===== src/rtl/wave_capture_multi.sv =====
// Multi-channel wave capture: decimates a packed sample stream and writes one
// triggered frame per channel into the write half of a ping-pong sample RAM.
module wave_capture_multi #(
  parameter int CHANNELS   = 2,
  parameter int SAMPLE_W   = 16,
  parameter int OUT_W      = 8,
  parameter int DEPTH_LOG2 = 9,
  localparam int TRIG_W    = (CHANNELS > 1) ? $clog2(CHANNELS) : 1
) (
  input  logic                         clk,
  input  logic                         reset,
  input  logic                         new_sample,
  input  logic [CHANNELS*SAMPLE_W-1:0] sample,
  input  logic [2:0]                   decim,
  input  logic [TRIG_W-1:0]            trig_ch,
  input  logic [1:0]                   trig_mode,
  input  logic                         wave_display_idle,
  output logic                         write_enable,
  output logic [DEPTH_LOG2:0]          write_address,
  output logic [CHANNELS*OUT_W-1:0]    write_sample,
  output logic                         read_index,
  output logic                         frame_done,
  output logic [1:0]                   state
);

  typedef enum logic [1:0] {
    ARMED  = 2'd0,
    ACTIVE = 2'd1,
    WAIT   = 2'd2
  } state_t;

  state_t                      st;
  logic [7:0]                  dcnt;
  logic [2:0]                  decim_cur;
  logic [7:0]                  dlim;
  logic                        accept;
  logic [DEPTH_LOG2-1:0]       idx;
  logic                        prev_neg;
  logic                        prev_valid;
  logic [SAMPLE_W-1:0]         trig_s;
  logic                        cur_neg;
  logic                        is_trig;
  logic [CHANNELS*OUT_W-1:0]   conv;

  assign state = st;

  // new_sample is a strobe with no back-pressure: the sample is consumed on
  // every cycle it is high, and an accepted strobe yields a write one cycle later.
  assign dlim   = (8'd1 << decim_cur) - 8'd1;
  assign accept = new_sample && (dcnt == 8'd0);

  // The period starting at an accepted strobe uses the decim seen at that strobe.
  always_ff @(posedge clk or negedge reset) begin
    if (!reset) begin
      dcnt      <= 8'd0;
      decim_cur <= 3'd0;
    end else if (new_sample) begin
      if (dcnt == 8'd0) begin
        decim_cur <= decim;
        dcnt      <= (decim == 3'd0) ? 8'd0 : 8'd1;
      end else if (dcnt >= dlim) begin
        dcnt <= 8'd0;
      end else begin
        dcnt <= dcnt + 8'd1;
      end
    end
  end

  always_comb begin
    trig_s = sample[0 +: SAMPLE_W];
    for (int c = 1; c < CHANNELS; c++) begin
      if (trig_ch == TRIG_W'(c)) trig_s = sample[c*SAMPLE_W +: SAMPLE_W];
    end
  end

  assign cur_neg = trig_s[SAMPLE_W-1];

  always_comb begin
    conv = '0;
    for (int c = 0; c < CHANNELS; c++) begin
      conv[c*OUT_W +: OUT_W] = {~sample[c*SAMPLE_W + SAMPLE_W - 1],
                                sample[c*SAMPLE_W + SAMPLE_W - 2 -: OUT_W - 1]};
    end
  end

  always_comb begin
    case (trig_mode)
      2'd0:    is_trig = 1'b1;
      2'd1:    is_trig = prev_valid && prev_neg && !cur_neg;
      2'd2:    is_trig = prev_valid && !prev_neg && cur_neg;
      default: is_trig = 1'b0;
    endcase
  end

  always_ff @(posedge clk or negedge reset) begin
    if (!reset) begin
      st            <= ARMED;
      idx           <= '0;
      write_enable  <= 1'b0;
      write_address <= {1'b1, {DEPTH_LOG2{1'b0}}};
      write_sample  <= '0;
      read_index    <= 1'b0;
      frame_done    <= 1'b0;
      prev_neg      <= 1'b0;
      prev_valid    <= 1'b0;
    end else begin
      write_enable <= 1'b0;
      frame_done   <= 1'b0;
      if (accept) begin
        prev_neg   <= cur_neg;
        prev_valid <= 1'b1;
      end
      case (st)
        ARMED: begin
          if (accept && is_trig) begin
            write_enable  <= 1'b1;
            write_address <= {~read_index, {DEPTH_LOG2{1'b0}}};
            write_sample  <= conv;
            idx           <= DEPTH_LOG2'(1);
            st            <= ACTIVE;
          end
        end
        ACTIVE: begin
          if (accept) begin
            write_enable  <= 1'b1;
            write_address <= {~read_index, idx};
            write_sample  <= conv;
            idx           <= idx + DEPTH_LOG2'(1);
            if (idx == {DEPTH_LOG2{1'b1}}) st <= WAIT;
          end
        end
        WAIT: begin
          // Swap only while the display is idle so it never sees a torn frame.
          if (wave_display_idle) begin
            read_index    <= ~read_index;
            frame_done    <= 1'b1;
            idx           <= '0;
            write_address <= {read_index, {DEPTH_LOG2{1'b0}}};
            st            <= ARMED;
          end
        end
        default: st <= ARMED;
      endcase
    end
  end

endmodule


===== config.mk =====
export PLATFORM = ihp-sg13g2
export DESIGN_NAME = wave_capture_multi
export DESIGN_NICKNAME = d
export VERILOG_FILES = /design/src/rtl/wave_capture_multi.sv
export SDC_FILE = /design/constraint.sdc
export NUM_CORES = 1
export LEC_CHECK = 0
export BUFFER_PORTS_ARGS = -buffer_cell sg13g2_buf_2
export CAP_MARGIN = 20
export CELL_PAD_IN_SITES_DETAIL_PLACEMENT = 1
export CELL_PAD_IN_SITES_GLOBAL_PLACEMENT = 2
export CORE_MARGIN = 30
export CORE_UTILIZATION = 32
export DETAILED_ROUTE_END_ITERATION = 12
export HOLD_SLACK_MARGIN = 0.15
export MAX_ROUTING_LAYER = Metal4
export PLACE_DENSITY_LB_ADDON = 0.1
export SKIP_CTS_REPAIR_TIMING = 1
export SKIP_LAST_GASP = 1
export SYNTH_ARGS = -nofsm -noshare
export SYNTH_HDL_FRONTEND = slang
export SYNTH_SLANG_ARGS = --single-unit

===== constraint.sdc =====
create_clock -name clk -period 1.2 [get_ports clk]
set_input_delay 0.18 -clock clk [delete_from_list [all_inputs] [get_ports clk]]
set_output_delay 0.18 -clock clk [all_outputs]
set_load 0.05 [all_outputs]

After elaboration in Yosys (flattened, before gate mapping). Cells that the tools add are included.

Muxes and demuxes: 26. Reduce and logical (&&, ||, !) cells: 19. Add/sub/neg operators: 3. Equality and inequality tests: 9. Magnitude comparators: 1. Shifts and indexed selects: 1. Bitwise logic cells: 3.

Operators by type and width (count): 16-bit two-way mux (3); 16-bit one-hot mux with 2 select lines (1); 10-bit two-way mux (3); 10-bit one-hot mux with 3 select lines (1); 9-bit two-way mux (3); 9-bit one-hot mux with 3 select lines (1); 8-bit two-way mux (2); 9-bit by 1-bit adder with 9-bit output, second input constant (1); 9-bit equality test, second input constant (1); 8-bit by 1-bit adder with 8-bit output, second input constant (1); 8-bit >= comparator (1); 8-bit logical NOT (1); 2-bit two-way mux (4); 2-bit != test, second input constant (4); 4-bit AND reduction (2); 1-bit by 3-bit << shifter with 8-bit output, first input constant (1); 8-bit by 1-bit subtractor with 8-bit output, second input constant (1); 1-bit logical AND (6); 2-bit one-hot mux with 3 select lines (1); 1-bit two-way mux (5); 2-bit by 1-bit equality test with 1-bit output, second input constant (2); 2-bit equality test, second input constant (2); 2-bit logical NOT (2); 2-bit AND reduction (2); 8 further kinds (11).

Input port bits: 42. Output and inout bits: 31. Register bits after elaboration: 53. Word-level logic and storage cells: 73.

Logic depth before layout (Yosys ltp). Gate-level depths: netlist of run 1.

Depth after elaboration: 7. Gate-level depth with buffers: 7. Depth with buffers taken out: 5.

Worst setup path after synthesis of run 1. Ideal clock, no wire load.

Path type: register to register. Start point: register dcnt[5]. End point: register write_sample[10]. Data required time: 1077 ps. Data arrival time: 1209 ps. Buffers on the path: 2. Slack: -133 ps. Stages on the path, launching flop included: 7. Setup time: 123 ps. Period minus slack after synthesis: 1333 ps. Path through: dfrbpq_1 > or4_1 > buf_4 > or4_1 > nor3_2 > buf_8 > mux2_1.

Word-level cells in the longest chain between the ends: 5. Elaborated cells on any way between the ends: 6. Those cells by class: 2 x eq/ne; 4 x reduce/logical.

Ends and longest elaborated chain: from (decl) (line 33) `logic [7:0] dcnt;`; from (signal assigned) (line 60) `dcnt <= (decim == 3'd0) ? 8'd0 : 8'd1;`; from (signal assigned) (line 64) `dcnt <= dcnt + 8'd1;`; 8-bit logical NOT (*) (line 50) `assign accept = new_sample && (dcnt == 8'd0);`; 1-bit logical AND (*) (line 50); 1-bit logical AND (line 115) `if (accept && is_trig) begin`; 2-bit != test (no line); 3-bit AND reduction (no line) (*); to (signal assigned) (line 118) `write_sample <= conv;`; to (signal assigned) (line 127) `write_sample <= conv;`; to (decl) (line 20) `output logic [CHANNELS*OUT_W-1:0] write_sample,`.

Mark *: on every way between the ends. The rest lies on a longest branch, timed or not. A chain may end at the register's enable or synchronous reset.

Worst setup path after layout of run 1.
Start point: register dcnt[4]. End point: register write_sample[8].

The elaborated chain is that of the path after synthesis.

==> results of run 1 <==
[Yosys cell counts, types with 3 or more instances]
cell and number:
a21o_1 3, a21oi_1 13, a221oi_1 3, and4_1 3
buf_4 3, buf_8 4, dfrbpq_1 52, inv_1 21
mux2_1 14, mux2_2 4, nand2_1 17, nand2b_1 8
nand3_1 7, nand4_1 5, nor2_1 16, nor2b_1 4
nor3_1 9, o21ai_1 38, or3_1 3, or4_1 3
xor2_1 4
[through the flow]
step	hold slack [ns]	util [%]
after floorplan	0.261	-
after global placement	0.282	38.8
after detailed placement	0.290	38.8
after CTS	0.0911	40.0
after global routing	0.323	44.0
final	0.299	44.0
[power breakdown]
part / switching, mW / total, mW / internal [mW]
logic: 1.80 / 3.04 / 1.24
clock network: 0.396 / 0.711 / 0.315
registers: 0.286 / 3.58 / 3.30
total: 2.48 / 7.34 / 4.85
[flip-flops by register name (all words and copies together) (netlist names)]
signal	cells
decim_cur	3
prev_neg	1
write_sample	16
state	2
write_address	10
read_index	1
prev_valid	1
dcnt	7
frame_done	1
idx	9
write_enable	1
[critical path, stage by stage (launching register included)]
cell and delay, ns:
dfrbpq_1 0.19, or4_1 0.26, or4_1 0.22, nor3_2 0.12, buf_2 0.12, buf_8 0.09, mux2_1 0.16
[layout by cell type, fill, tap and decap left out, types with 3 or more instances in the layout]
cell type	instances
and4_1	3
nand2b_1	7
mux2_1	14
nand4_1	5
nor3_2	4
a21o_1	3
nand2_2	6
mux2_2	4
nand2_1	11
buf_2	72
nor2b_1	4
buf_8	6
nor3_1	6
dlygate4sd3_1	21
inv_1	25
or3_1	3
xor2_1	4
dfrbpq_1	51
or4_1	3
nor2_1	15
a221oi_1	3
o21ai_1	38
buf_4	9
a21oi_1	13
buf_1	51
nand3_1	7
[worst min path at each step]
stage	end	slack [ns]	cells past startpoint
2_1_floorplan	write_sample[15]	0.26	1
3_5_place_dp	write_address[9]	0.29	2
6_report	write_sample[15]	0.30	2
4_1_cts	decim_cur[2]	0.09	3
5_1_grt	write_sample[15]	0.32	2
3_3_place_gp	write_sample[7]	0.28	2
[layout make-up]
| type | instances | area [um^2] | share of cell area [%] |
|---|---|---|---|
| sequential | 52 | 2550 | 41.2 |
| multi-input combinational | 170 | 1870 | 30.2 |
| timing repair buffer | 147 | 1490 | 24.0 |
| clock buffer | 12 | 152 | 2.46 |
| inverter | 21 | 114 | 1.85 |
| clock inverter | 4 | 21.8 | 0.352 |
[logic make-up after synthesis]
group           Yosys count  share of synthesized area [%]
compound gates           59                           12.2
buf+inv                  32                           6.13
simple gates             87                           17.8
mux                      18                           7.18
xor+xnor                  6                           1.87
flops                    52                           54.8
[metal layers]
metal   wire length [um]  track usage (%)  vias up
Metal5                 0                -        -
Metal4                83                0        0
Metal3              5200             7.83       10
Metal2              5440             9.92     1020
Metal1                 -                -     1231
==> results.md, run 1 <==
- Crit path max fanout: 8
- RSZ-0062 raised after global routing: true
- Vias in the first global route: approximately 2,400
- Critical Path End: write_sample[8]
- Detail Route Antenna Nets: 0
- Post-route minimum period: 1.27 ns
- CTS Buf Count: 9
- Fillers: between 900 and 1,000
- Max VDD drop: just under 10,000 uV
- # placed instances: 358
- Fin crit share: 106%
- Port Buffer Count: 56
- Core ar.: about 0.014 mm^2
- Max-fanout violation count: 0
- Tot GR Track Use: around 6.1%
- Initial Util: approximately a third
- DR iter-0 viols: 59
- Worst min-delay path class: register to register
- Synth area leaders: dfrbpq_1 (55%), o21ai_1 (7.4%), mux2_1 (5.5%), nand2_1 (2.7%), a21oi_1 (2.5%)
- Fin Setup TNS: -1.11 ns
- Ys flop type: dfrbpq_1
- Reg2Reg Setup Slack: -0.07 ns
- Final Hold Vio Count: 0
- Final Slew Violations: 0
- CTS tree: built
- R2R depth: 6
- Largest net degree at the start of global routing: 9
- Worst Hold Launch: write_sample[15]
- Overall power: between 7 and 8 mW
- DR vias: 2,261
- Setup crit end kind: register
- Avg WL per Cell: about 26 um
- Rel. slew slack: 91.2%
- Cells after synthesis: about 250
- Clock sink count: 52
- Final setup viols: 25
- Router iterations before antenna repair: 4
- Leading area contributor after synthesis: dfrbpq_1
- Post-Syn Nets: 296
- Power per cell area: 1190 mW/mm^2
- Worst Path Arrival: about 1.4 ns
- Chip width: between 150 and 200 um
- Status: finished with violations
- Tap cells: 0
- # DRC: 0
- H-Tree Depth: 3
- ANT cells: 0
- Number of max-cap violations: 0
- IO Pins: 73
- First-pass GRT wire length: around 16 mm
- # nets final: 443
- Failing checks: negative setup slack
- Leakage: between 400 and 500 nW
- Peak Freq: 786 MHz
- Post-route cell area: approximately 0.0062 mm^2
- Layout area overhead: 33.2%
- CP startpoint: dcnt[4]
- CP required: about 1.3 ns
- Clock Tree Root: buf_4
- Placed Area: approximately 0.0055 mm^2
- Synth warn: 1
- Final WL: roughly 11 mm
- Final setup margin: -0.0728 ns
- CP Class: register to register
- Die Y: ~180 um
- Via/cell ratio: roughly 5.6
- Worst setup SP type: register
- R2R Path End: write_sample[8]
- Syn avg cell area: roughly 18 um^2
- DP HPWL: between 8 and 9 mm
- Std-Cell Rows: 31
- Full die area: approximately 0.033 mm^2
- Initial antenna violation count: 0
- Clock Latency Late Sink: 0.24 ns
- DP Worst Slack: -0.116 ns
- Post-synth top area share: 54.8%
- GR Overflow Total: 0
- Clk slew on worst S/H paths: approximately 0.050 ns
- Placer Congestion: ~0.67
- Yosys reg bits: 52
- Sequential share of the synthesized area: a little over half
- Clk buf depth: 2
- Final std cells w/o fill: 406
- Netlist cell types: 34
- Startpoint of the worst register-to-register path: dcnt[4]
- Share of cells above drive strength 1: between 20% and 30%
- Least-Margin Pin Slew: approximately 0.22 ns
- Synthesized cell area: about 0.0046 mm^2
- Worst Skew: 0.00435 ns
No activity file was read; power rests on OpenSTA's default activity.
==> run 2: changes to the inputs <==
- ABC_AREA: unset -> 1
- CORE_UTILIZATION: 32 -> 30
==> run 2 against run 1 <==
  * The run now ends clean
  * Routed wire length shrank 3.8%
  * Register-to-register slack better by 0.11 ns
  * Via count rose by 0.35%
  * Non-clock buffer count fell by 12
  * Combinational power decreased by 26%
  * Power down 17%
  * Sequential power shrank 11%
==> results.md, run 2 <==
- Leakage: 535 nW (was 497 nW)
- CP required: 1.32 ns (about the same)
- Fin crit share: 97.1% (was 106%)
- Netlist cell types: 23 (was 34)
- Post-synth top area share: 55.6% (was 54.8%)
- Sequential share of the synthesized area: 55.6% (was 54.8%)
- Clk buf depth: 2 (unchanged)
- RSZ-0062 raised after global routing: true (unchanged)
- Regs by FF count: write_sample: 16 flops, write_address: 10 flops, idx: 9 flops (unchanged)
- Tot GR Track Use: 5.57% (was 6.08%)
- Metal4 usage: 0% (unchanged)
- Via/cell ratio: 5.08 (was 5.57)
- Most frequent cells in the layout: nand2_1 (89), buf_2 (62), dfrbpq_1 (49), inv_1 (41), buf_1 (39) (was buf_2 (72), buf_1 (51), dfrbpq_1 (51), o21ai_1 (38), inv_1 (25))
- Initial Util: 30.8% (was 33.0%)
- Yosys reg bits: 52 (unchanged)
- Max VDD drop: 39,600 uV (was 9650 uV)
- Crit path max fanout: 6 (was 8)
- Clock Latency Late Sink: 0.23 ns (was 0.24 ns)
- H-Tree Depth: 3 (unchanged)
- CTS Buf Count: 9 (unchanged)
- Full die area: 0.0337 mm^2 (was 0.0326 mm^2)
- Max reg flops: 16 (unchanged)
- Ys flop type: dfrbpq_1 (unchanged)
- DP HPWL: 7.97 mm (was 8.41 mm)
- Peak Freq: 858 MHz (was 786 MHz)
- Biggest register: write_sample (unchanged)
- R2R depth: 12 (was 6)
- ANT cells: 0 (unchanged)
- Router iterations before antenna repair: 4 (unchanged)
- Most frequent CP cell: nand2_2 (was or4_1)
- # nets final: 487 (was 443)
- Final WL: 10.3 mm (was 10.7 mm)
- Leading area contributor after synthesis: dfrbpq_1 (unchanged)
- Routed length on Metal2: 5.16 mm (was 5.44 mm)
- Final Hold Vio Count: 0 (unchanged)
- Die Y: 184 um (was 181 um)
- Clock sink count: 52 (unchanged)
- Fillers: 1,052 (was 975)
- First-pass GRT wire length: 15.1 mm (was 16.4 mm)
- Core ar.: 0.0149 mm^2 (was 0.0141 mm^2)
- Synthesized cell area: 0.00458 mm^2 (was 0.00465 mm^2)
- CP Class: register to register (unchanged)
- Share of cells above drive strength 1: 28.0% (was 26.6%)
- Metal2 usage: 8.72% (was 9.92%)
- DR vias: 2,269 (was 2,261)
- Startpoint of the worst register-to-register path: dcnt[2] (was dcnt[4])
- Rel. slew slack: 90.1% (was 91.2%)
- # DRC: 0 (unchanged)
- Clk slew on worst S/H paths: 0.05 ns (about the same)
- Post-Syn Nets: 348 (was 296)
- Avg WL per Cell: 23.1 um (was 26.4 um)
- Final Slew Violations: 0 (unchanged)
- Commonest non-fill, non-tap cell in the layout: nand2_1 (was buf_2)
- Reg2Reg Setup Slack: 0.04 ns (was -0.07 ns)
- Syn avg cell area: 15.0 um^2 (was 18.3 um^2)
- Largest net degree at the start of global routing: 9 (unchanged)
- DR iter-0 viols: 71 (was 59)
- Synth area leaders: dfrbpq_1 (56%), nand2_1 (16%), o21ai_1 (5.7%), inv_1 (4.6%), a21oi_1 (2.6%) (was dfrbpq_1 (55%), o21ai_1 (7.4%), mux2_1 (5.5%), nand2_1 (2.7%), a21oi_1 (2.5%))
- Worst setup SP type: register (unchanged)
- Status: finished, final reports clean (was finished with violations)
- Worst Path Arrival: 1.29 ns (was 1.40 ns)
- Detail Route Antenna Nets: 0 (unchanged)
- Worst Skew: 0.00549 ns (was 0.00435 ns)
- Post-synth top cells: nand2_1 (102), dfrbpq_1 (52), inv_1 (39) (was dfrbpq_1 (52), o21ai_1 (38), inv_1 (21))
- Number of max-cap violations: 0 (unchanged)
- Synth warn: 1 (unchanged)
- Max stage delay cell, worst path: dfrbpq_2 (was or4_1)
- Port Buffer Count: 56 (unchanged)
- Cells after synthesis: 306 (was 254)
- Metal3 WL: 5.12 mm (was 5.20 mm)
- Post-route minimum period: 1.16 ns (was 1.27 ns)
- Setup crit end kind: register (unchanged)
- Fin Setup TNS: 0 ns (was -1.11 ns)
- CTS tree: built (unchanged)
- Metal3 Resource Use GR: 7.45% (was 7.83%)
- GR Overflow Total: 0 (unchanged)
- Most Used Layer, Global Route: Metal2 (unchanged)
- Initial antenna violation count: 0 (unchanged)
- Tap cells: 0 (unchanged)
- Layout area overhead: 38.4% (was 33.2%)
- R2R Path End: write_address[9] (was write_sample[8])
- Routed Metal4 length: 34 um (was 83 um)
- Final setup viols: 0 (was 25)
- Placer Congestion: 0.653 (was 0.672)
- Least-Margin Pin Slew: 0.248 ns (was 0.220 ns)
- Chip width: 184 um (was 181 um)
- Clock Tree Root: buf_4 (unchanged)
- Max-fanout violation count: 0 (unchanged)
- Count leader, synth: nand2_1 (was dfrbpq_1)
- Std-Cell Rows: 32 (was 31)
- Power per cell area: 961 mW/mm^2 (was 1190 mW/mm^2)
- Overall power: 6.09 mW (was 7.34 mW)
- Max stage delay on crit path: 0.20 ns (was 0.26 ns)
- CP cell instances: inv_2 -> nand3b_1 -> nor2_2 -> nand2_2 -> nand2_2 -> nand2_2 -> nor2_2 -> nand2_2 -> buf_4 -> buf_4 -> nand2_1 -> nand2_1 (was or4_1 -> or4_1 -> nor3_2 -> buf_2 -> buf_8 -> mux2_1)
- IO Pins: 73 (unchanged)
- Worst min-delay path class: input pin to async pin (was register to register)
- Vias in the first global route: 2,417 (unchanged)
run 2: cells by family after synthesis:
kind of cell           share of synthesized area, %
AND/OR/NAND/NOR                                26.6
flip-flops                                     55.6
buffers and inverters                          6.81
AO/OA/AOI/OAI                                  8.79
XOR/XNOR                                       2.22
run 2: critical path, delay by kind of cell (launching register included):
family,cells,cell delay [ns]
buffers and inverters,3,0.22
flip-flops,1,0.20
AND/OR/NAND/NOR,9,0.64
run 2: power by group:
group	switching, mW	total, mW	internal (mW)
clock	0.392	0.680	0.287
combinational	1.35	2.24	0.889
sequential	0.171	3.18	3.01
run 2: worst max-delay path by stage:
stage / from / endpoint / slack [ns] / cells past startpoint
final: dcnt[2] / write_address[9] / 0.04 / 12
after global routing: dcnt[0] / write_address[9] / -0.08 / 11
after CTS: dcnt[2] / write_sample[3] / -0.12 / 9
after detailed placement: dcnt[2] / write_sample[1] / -0.11 / 9
after global placement: dcnt[2] / write_sample[3] / -0.07 / 9
after floorplan: state[0] / write_address[4] / 0.05 / 8
run 2: layout make-up:
type	count	area [um^2]	area share [%]
sequential	52	2550	40.3
multi-input combinational	205	1820	28.8
inverter	42	249	3.92
clock buffer	9	131	2.06
timing repair buffer	135	1560	24.6
clock inverter	4	21.8	0.343
run 2: routing by layer:
layer	vias up	share of wire, %
Metal1	1282	-
Metal2	983	50
Metal3	4	50
Metal4	0	0.33
Metal5	-	0
run 2: per-stage QoR:
stage	worst slack (ns)	instance area, um^2	instances	hold WS (ns)	util [%]
floorplan	0.0478	4580	306	0.262	-
global placement	-0.0709	5430	402	0.276	36.5
detailed placement	-0.108	5430	402	0.277	36.5
CTS	-0.116	5580	415	0.0822	37.5
global route	-0.0817	6340	447	0.190	42.7
finish	0.0351	6340	447	0.208	42.7
==> run 3: changes to the inputs <==
- CORE_ASPECT_RATIO: unset -> 0.8
- SLEW_MARGIN: unset -> 10
==> run 3 against run 2 <==
  * Fmax decreased by 1.6%
  * Clock power decreased by 0.7%
  * Non-clock buffer count grew 1
  * Largest cell class unchanged
  * Critical path depth fell by 2
  * Global-route usage rose by 0.12 points
  * Largest power group unchanged
  * Worst hold slack better by 0.051 ns
  * Clock skew grew 0.0036 ns
  * Routed wire length decreased by 0.34%
  * Cell area down 3.4%
  * First-iteration DRC count fell by 21%
  * Register-to-register slack worse by 0.02 ns
  * Sequential share of layout area up 1.3 points
==> results.md, run 3 (synthesis gave the netlist of run 2 again) <==
- Status: finished, final reports clean (unchanged)
- Regs by FF count: write_sample: 16 flops, write_address: 10 flops, idx: 9 flops (unchanged)
- Vias in the first global route: 2,482 (was 2,417)
- Fin crit share: 98.7% (was 97.1%)
- Via/cell ratio: 5.06 (was 5.08)
- Number of max-cap violations: 0 (unchanged)
- H-Tree Depth: 3 (unchanged)
- Initial Util: 30.3% (was 30.8%)
- CTS Buf Count: 9 (unchanged)
- Most frequent cells in the layout: nand2_1 (100), buf_2 (66), dfrbpq_1 (51), inv_1 (43), buf_1 (42) (was nand2_1 (89), buf_2 (62), dfrbpq_1 (49), inv_1 (41), buf_1 (39))
- Max reg flops: 16 (unchanged)
- Max stage delay cell, worst path: dfrbpq_2 (unchanged)
- ANT cells: 0 (unchanged)
- Tap cells: 0 (unchanged)
- # DRC: 0 (unchanged)
- Psw: 1.84 mW (was 1.91 mW)
- Metal3 WL: 5.01 mm (was 5.12 mm)
- Die Y: 171 um (was 184 um)
- Final Hold Vio Count: 0 (unchanged)
- Max VDD drop: 10,400 uV (was 39,600 uV)
- Clk buf depth: 2 (unchanged)
- Full die area: 0.0338 mm^2 (was 0.0337 mm^2)
- CP cell instances: nor2_2 -> nand3_1 -> nor2_2 -> nand2_2 -> inv_2 -> nand3_1 -> buf_2 -> buf_8 -> buf_2 -> o21ai_1 (was inv_2 -> nand3b_1 -> nor2_2 -> nand2_2 -> nand2_2 -> nand2_2 -> nor2_2 -> nand2_2 -> buf_4 -> buf_4 -> nand2_1 -> nand2_1)
- Commonest non-fill, non-tap cell in the layout: nand2_1 (unchanged)
- Comb power frac: 34.8% (was 36.7%)
- Clk pwr share: 11.5% (was 11.2%)
- WHS Path Cells: 4
- CP required: 1.31 ns (was 1.32 ns)
- Tot GR Track Use: 5.69% (was 5.57%)
- Fillers: 1,105 (was 1,052)
- DP HPWL: 8.04 mm (was 7.97 mm)
- Initial antenna violation count: 0 (unchanged)
- Part of the power in registers: 53.7% (was 52.2%)
- Max stage delay on crit path: 0.20 ns (about the same)
- Switching Share: 31.2% (was 31.3%)
- Detail Route Antenna Nets: 0 (unchanged)
- Peak Freq: 844 MHz (was 858 MHz)
- Share of cells above drive strength 1: 22.1% (was 28.0%)
- Cell internal pwr: 4.05 mW (was 4.18 mW)
- Worst setup SP type: register (unchanged)
- DP Worst Slack: -0.0642 ns (was -0.108 ns)
- Clock Latency Late Sink: 0.24 ns (was 0.23 ns)
- Final setup margin: 0.0155 ns (was 0.0351 ns)
- Core ar.: 0.0151 mm^2 (was 0.0149 mm^2)
- Max-fanout violation count: 0 (unchanged)
- IO Pins: 73 (unchanged)
- Router iterations before antenna repair: 4 (unchanged)
- Chip width: 198 um (was 184 um)
- GR Overflow Total: 0 (unchanged)
- Crit path max fanout: 8 (was 6)
- R2R depth: 10 (was 12)
- DR vias: 2,265 (was 2,269)
- Port Buffer Count: 56 (unchanged)
- Least-Margin Pin Slew: 0.230 ns (was 0.248 ns)
- Routed length on Metal2: 5.27 mm (was 5.16 mm)
- # nets final: 488 (was 487)
- Worst min-delay path class: input pin to register (was input pin to async pin)
- Rel. slew slack: 90.8% (was 90.1%)
- Clock sink count: 52 (unchanged)
- Biggest register: write_sample (unchanged)
- Final Slew Violations: 0 (unchanged)
- Worst Skew: 0.00908 ns (was 0.00549 ns)
- CTS tree: built (unchanged)
- Final setup viols: 0 (unchanged)
- CP Depth: 10 (was 12)
- Setup crit end kind: register (unchanged)
- Std-Cell Rows: 29 (was 32)
- Buf/Inv on CP: 4 (was 3)
- First-pass GRT wire length: 15.5 mm (was 15.1 mm)
- Post-route minimum period: 1.18 ns (was 1.16 ns)
- Worst Path Arrival: 1.29 ns (about the same)
- Placer Congestion: 0.652 (was 0.653)
- Final WL: 10.3 mm (about the same)
- Clock Tree Root: buf_4 (unchanged)
- Power per cell area: 962 mW/mm^2 (was 961 mW/mm^2)
- CP Class: register to register (unchanged)
- RSZ-0062 raised after global routing: true (unchanged)
- Routed Metal4 length: 0 um (was 34 um)
- Largest net degree at the start of global routing: 9 (unchanged)
- Avg WL per Cell: 22.9 um (was 23.1 um)
- Overall power: 5.89 mW (was 6.09 mW)
- Leakage: 553 nW (was 535 nW)
- Clk slew on worst S/H paths: 0.05 ns (about the same)
- DR iter-0 viols: 56 (was 71)
- Top delay family on crit path: simple AND/OR/NAND/NOR gates (unchanged)
- Layout area overhead: 33.7% (was 38.4%)
-- run 3: changes by cell type in the layout (fill, tap and decap cells not counted), sizes merged --
cell / delta
dlygate4sd3: +1
-- run 3: final cells by class --
type / count / area [um^2] / area share (%)
sequential: 52 / 2550 / 41.6
multi-input combinational: 205 / 1740 / 28.5
timing repair buffer: 136 / 1450 / 23.6
inverter: 42 / 234 / 3.82
clock buffer: 9 / 131 / 2.13
clock inverter: 4 / 21.8 / 0.355
-- run 3: power by group through the flow --
stage          clock network, mW  registers, mW  logic, mW
4_1_cts                    0.726           3.17       1.90
5_1_grt                    0.783           3.20       2.26
3_5_place_dp                   0           3.21       1.90
3_3_place_gp                   0           3.20       1.88
6_report                   0.675           3.17       2.05
2_1_floorplan                  0           3.67      0.719
-- run 3: stage by stage --
stage	setup TNS (ns)	instance area [um^2]	utilization [%]	hold WS (ns)	std cells
floorplan	0	4580	-	0.262	306
global placement	-0.300	5430	35.9	0.275	405
detailed placement	-0.504	5430	35.9	0.279	405
CTS	-0.966	5580	36.9	0.0792	418
global route	-3.87	6130	40.6	0.262	448
finish	0	6130	40.6	0.259	448
-- run 3: final timing paths --
path / from / end / slack [ns]
worst max-delay path: dcnt[3] / write_sample[5] / 0.02
min in group asynchronous: reset / write_address[2] / 0.52
max in group asynchronous: reset / write_sample[15] / 0.32
worst min-delay path: new_sample / dcnt[0] / 0.26
worst max register to register: dcnt[3] / write_sample[5] / 0.02
worst min register to register: write_address[8] / write_address[8] / 0.29
-- run 3: worst register-to-register path, stage delays in order (launching register included) --
cell and delay, ns:
dfrbpq_2 0.20, nor2_2 0.07, nand3_1 0.12, nor2_2 0.09, nand2_2 0.07, inv_2 0.04, nand3_1 0.08, buf_2 0.10
buf_8 0.09, buf_2 0.11, o21ai_1 0.09
-- run 3: per-layer routing --
layer	vias to the layer above	track usage [%]	share of wire, %
Metal4	0	0	0
Metal1	1273	-	-
Metal5	-	-	0
Metal3	0	7.42	49
Metal2	992	9.13	51
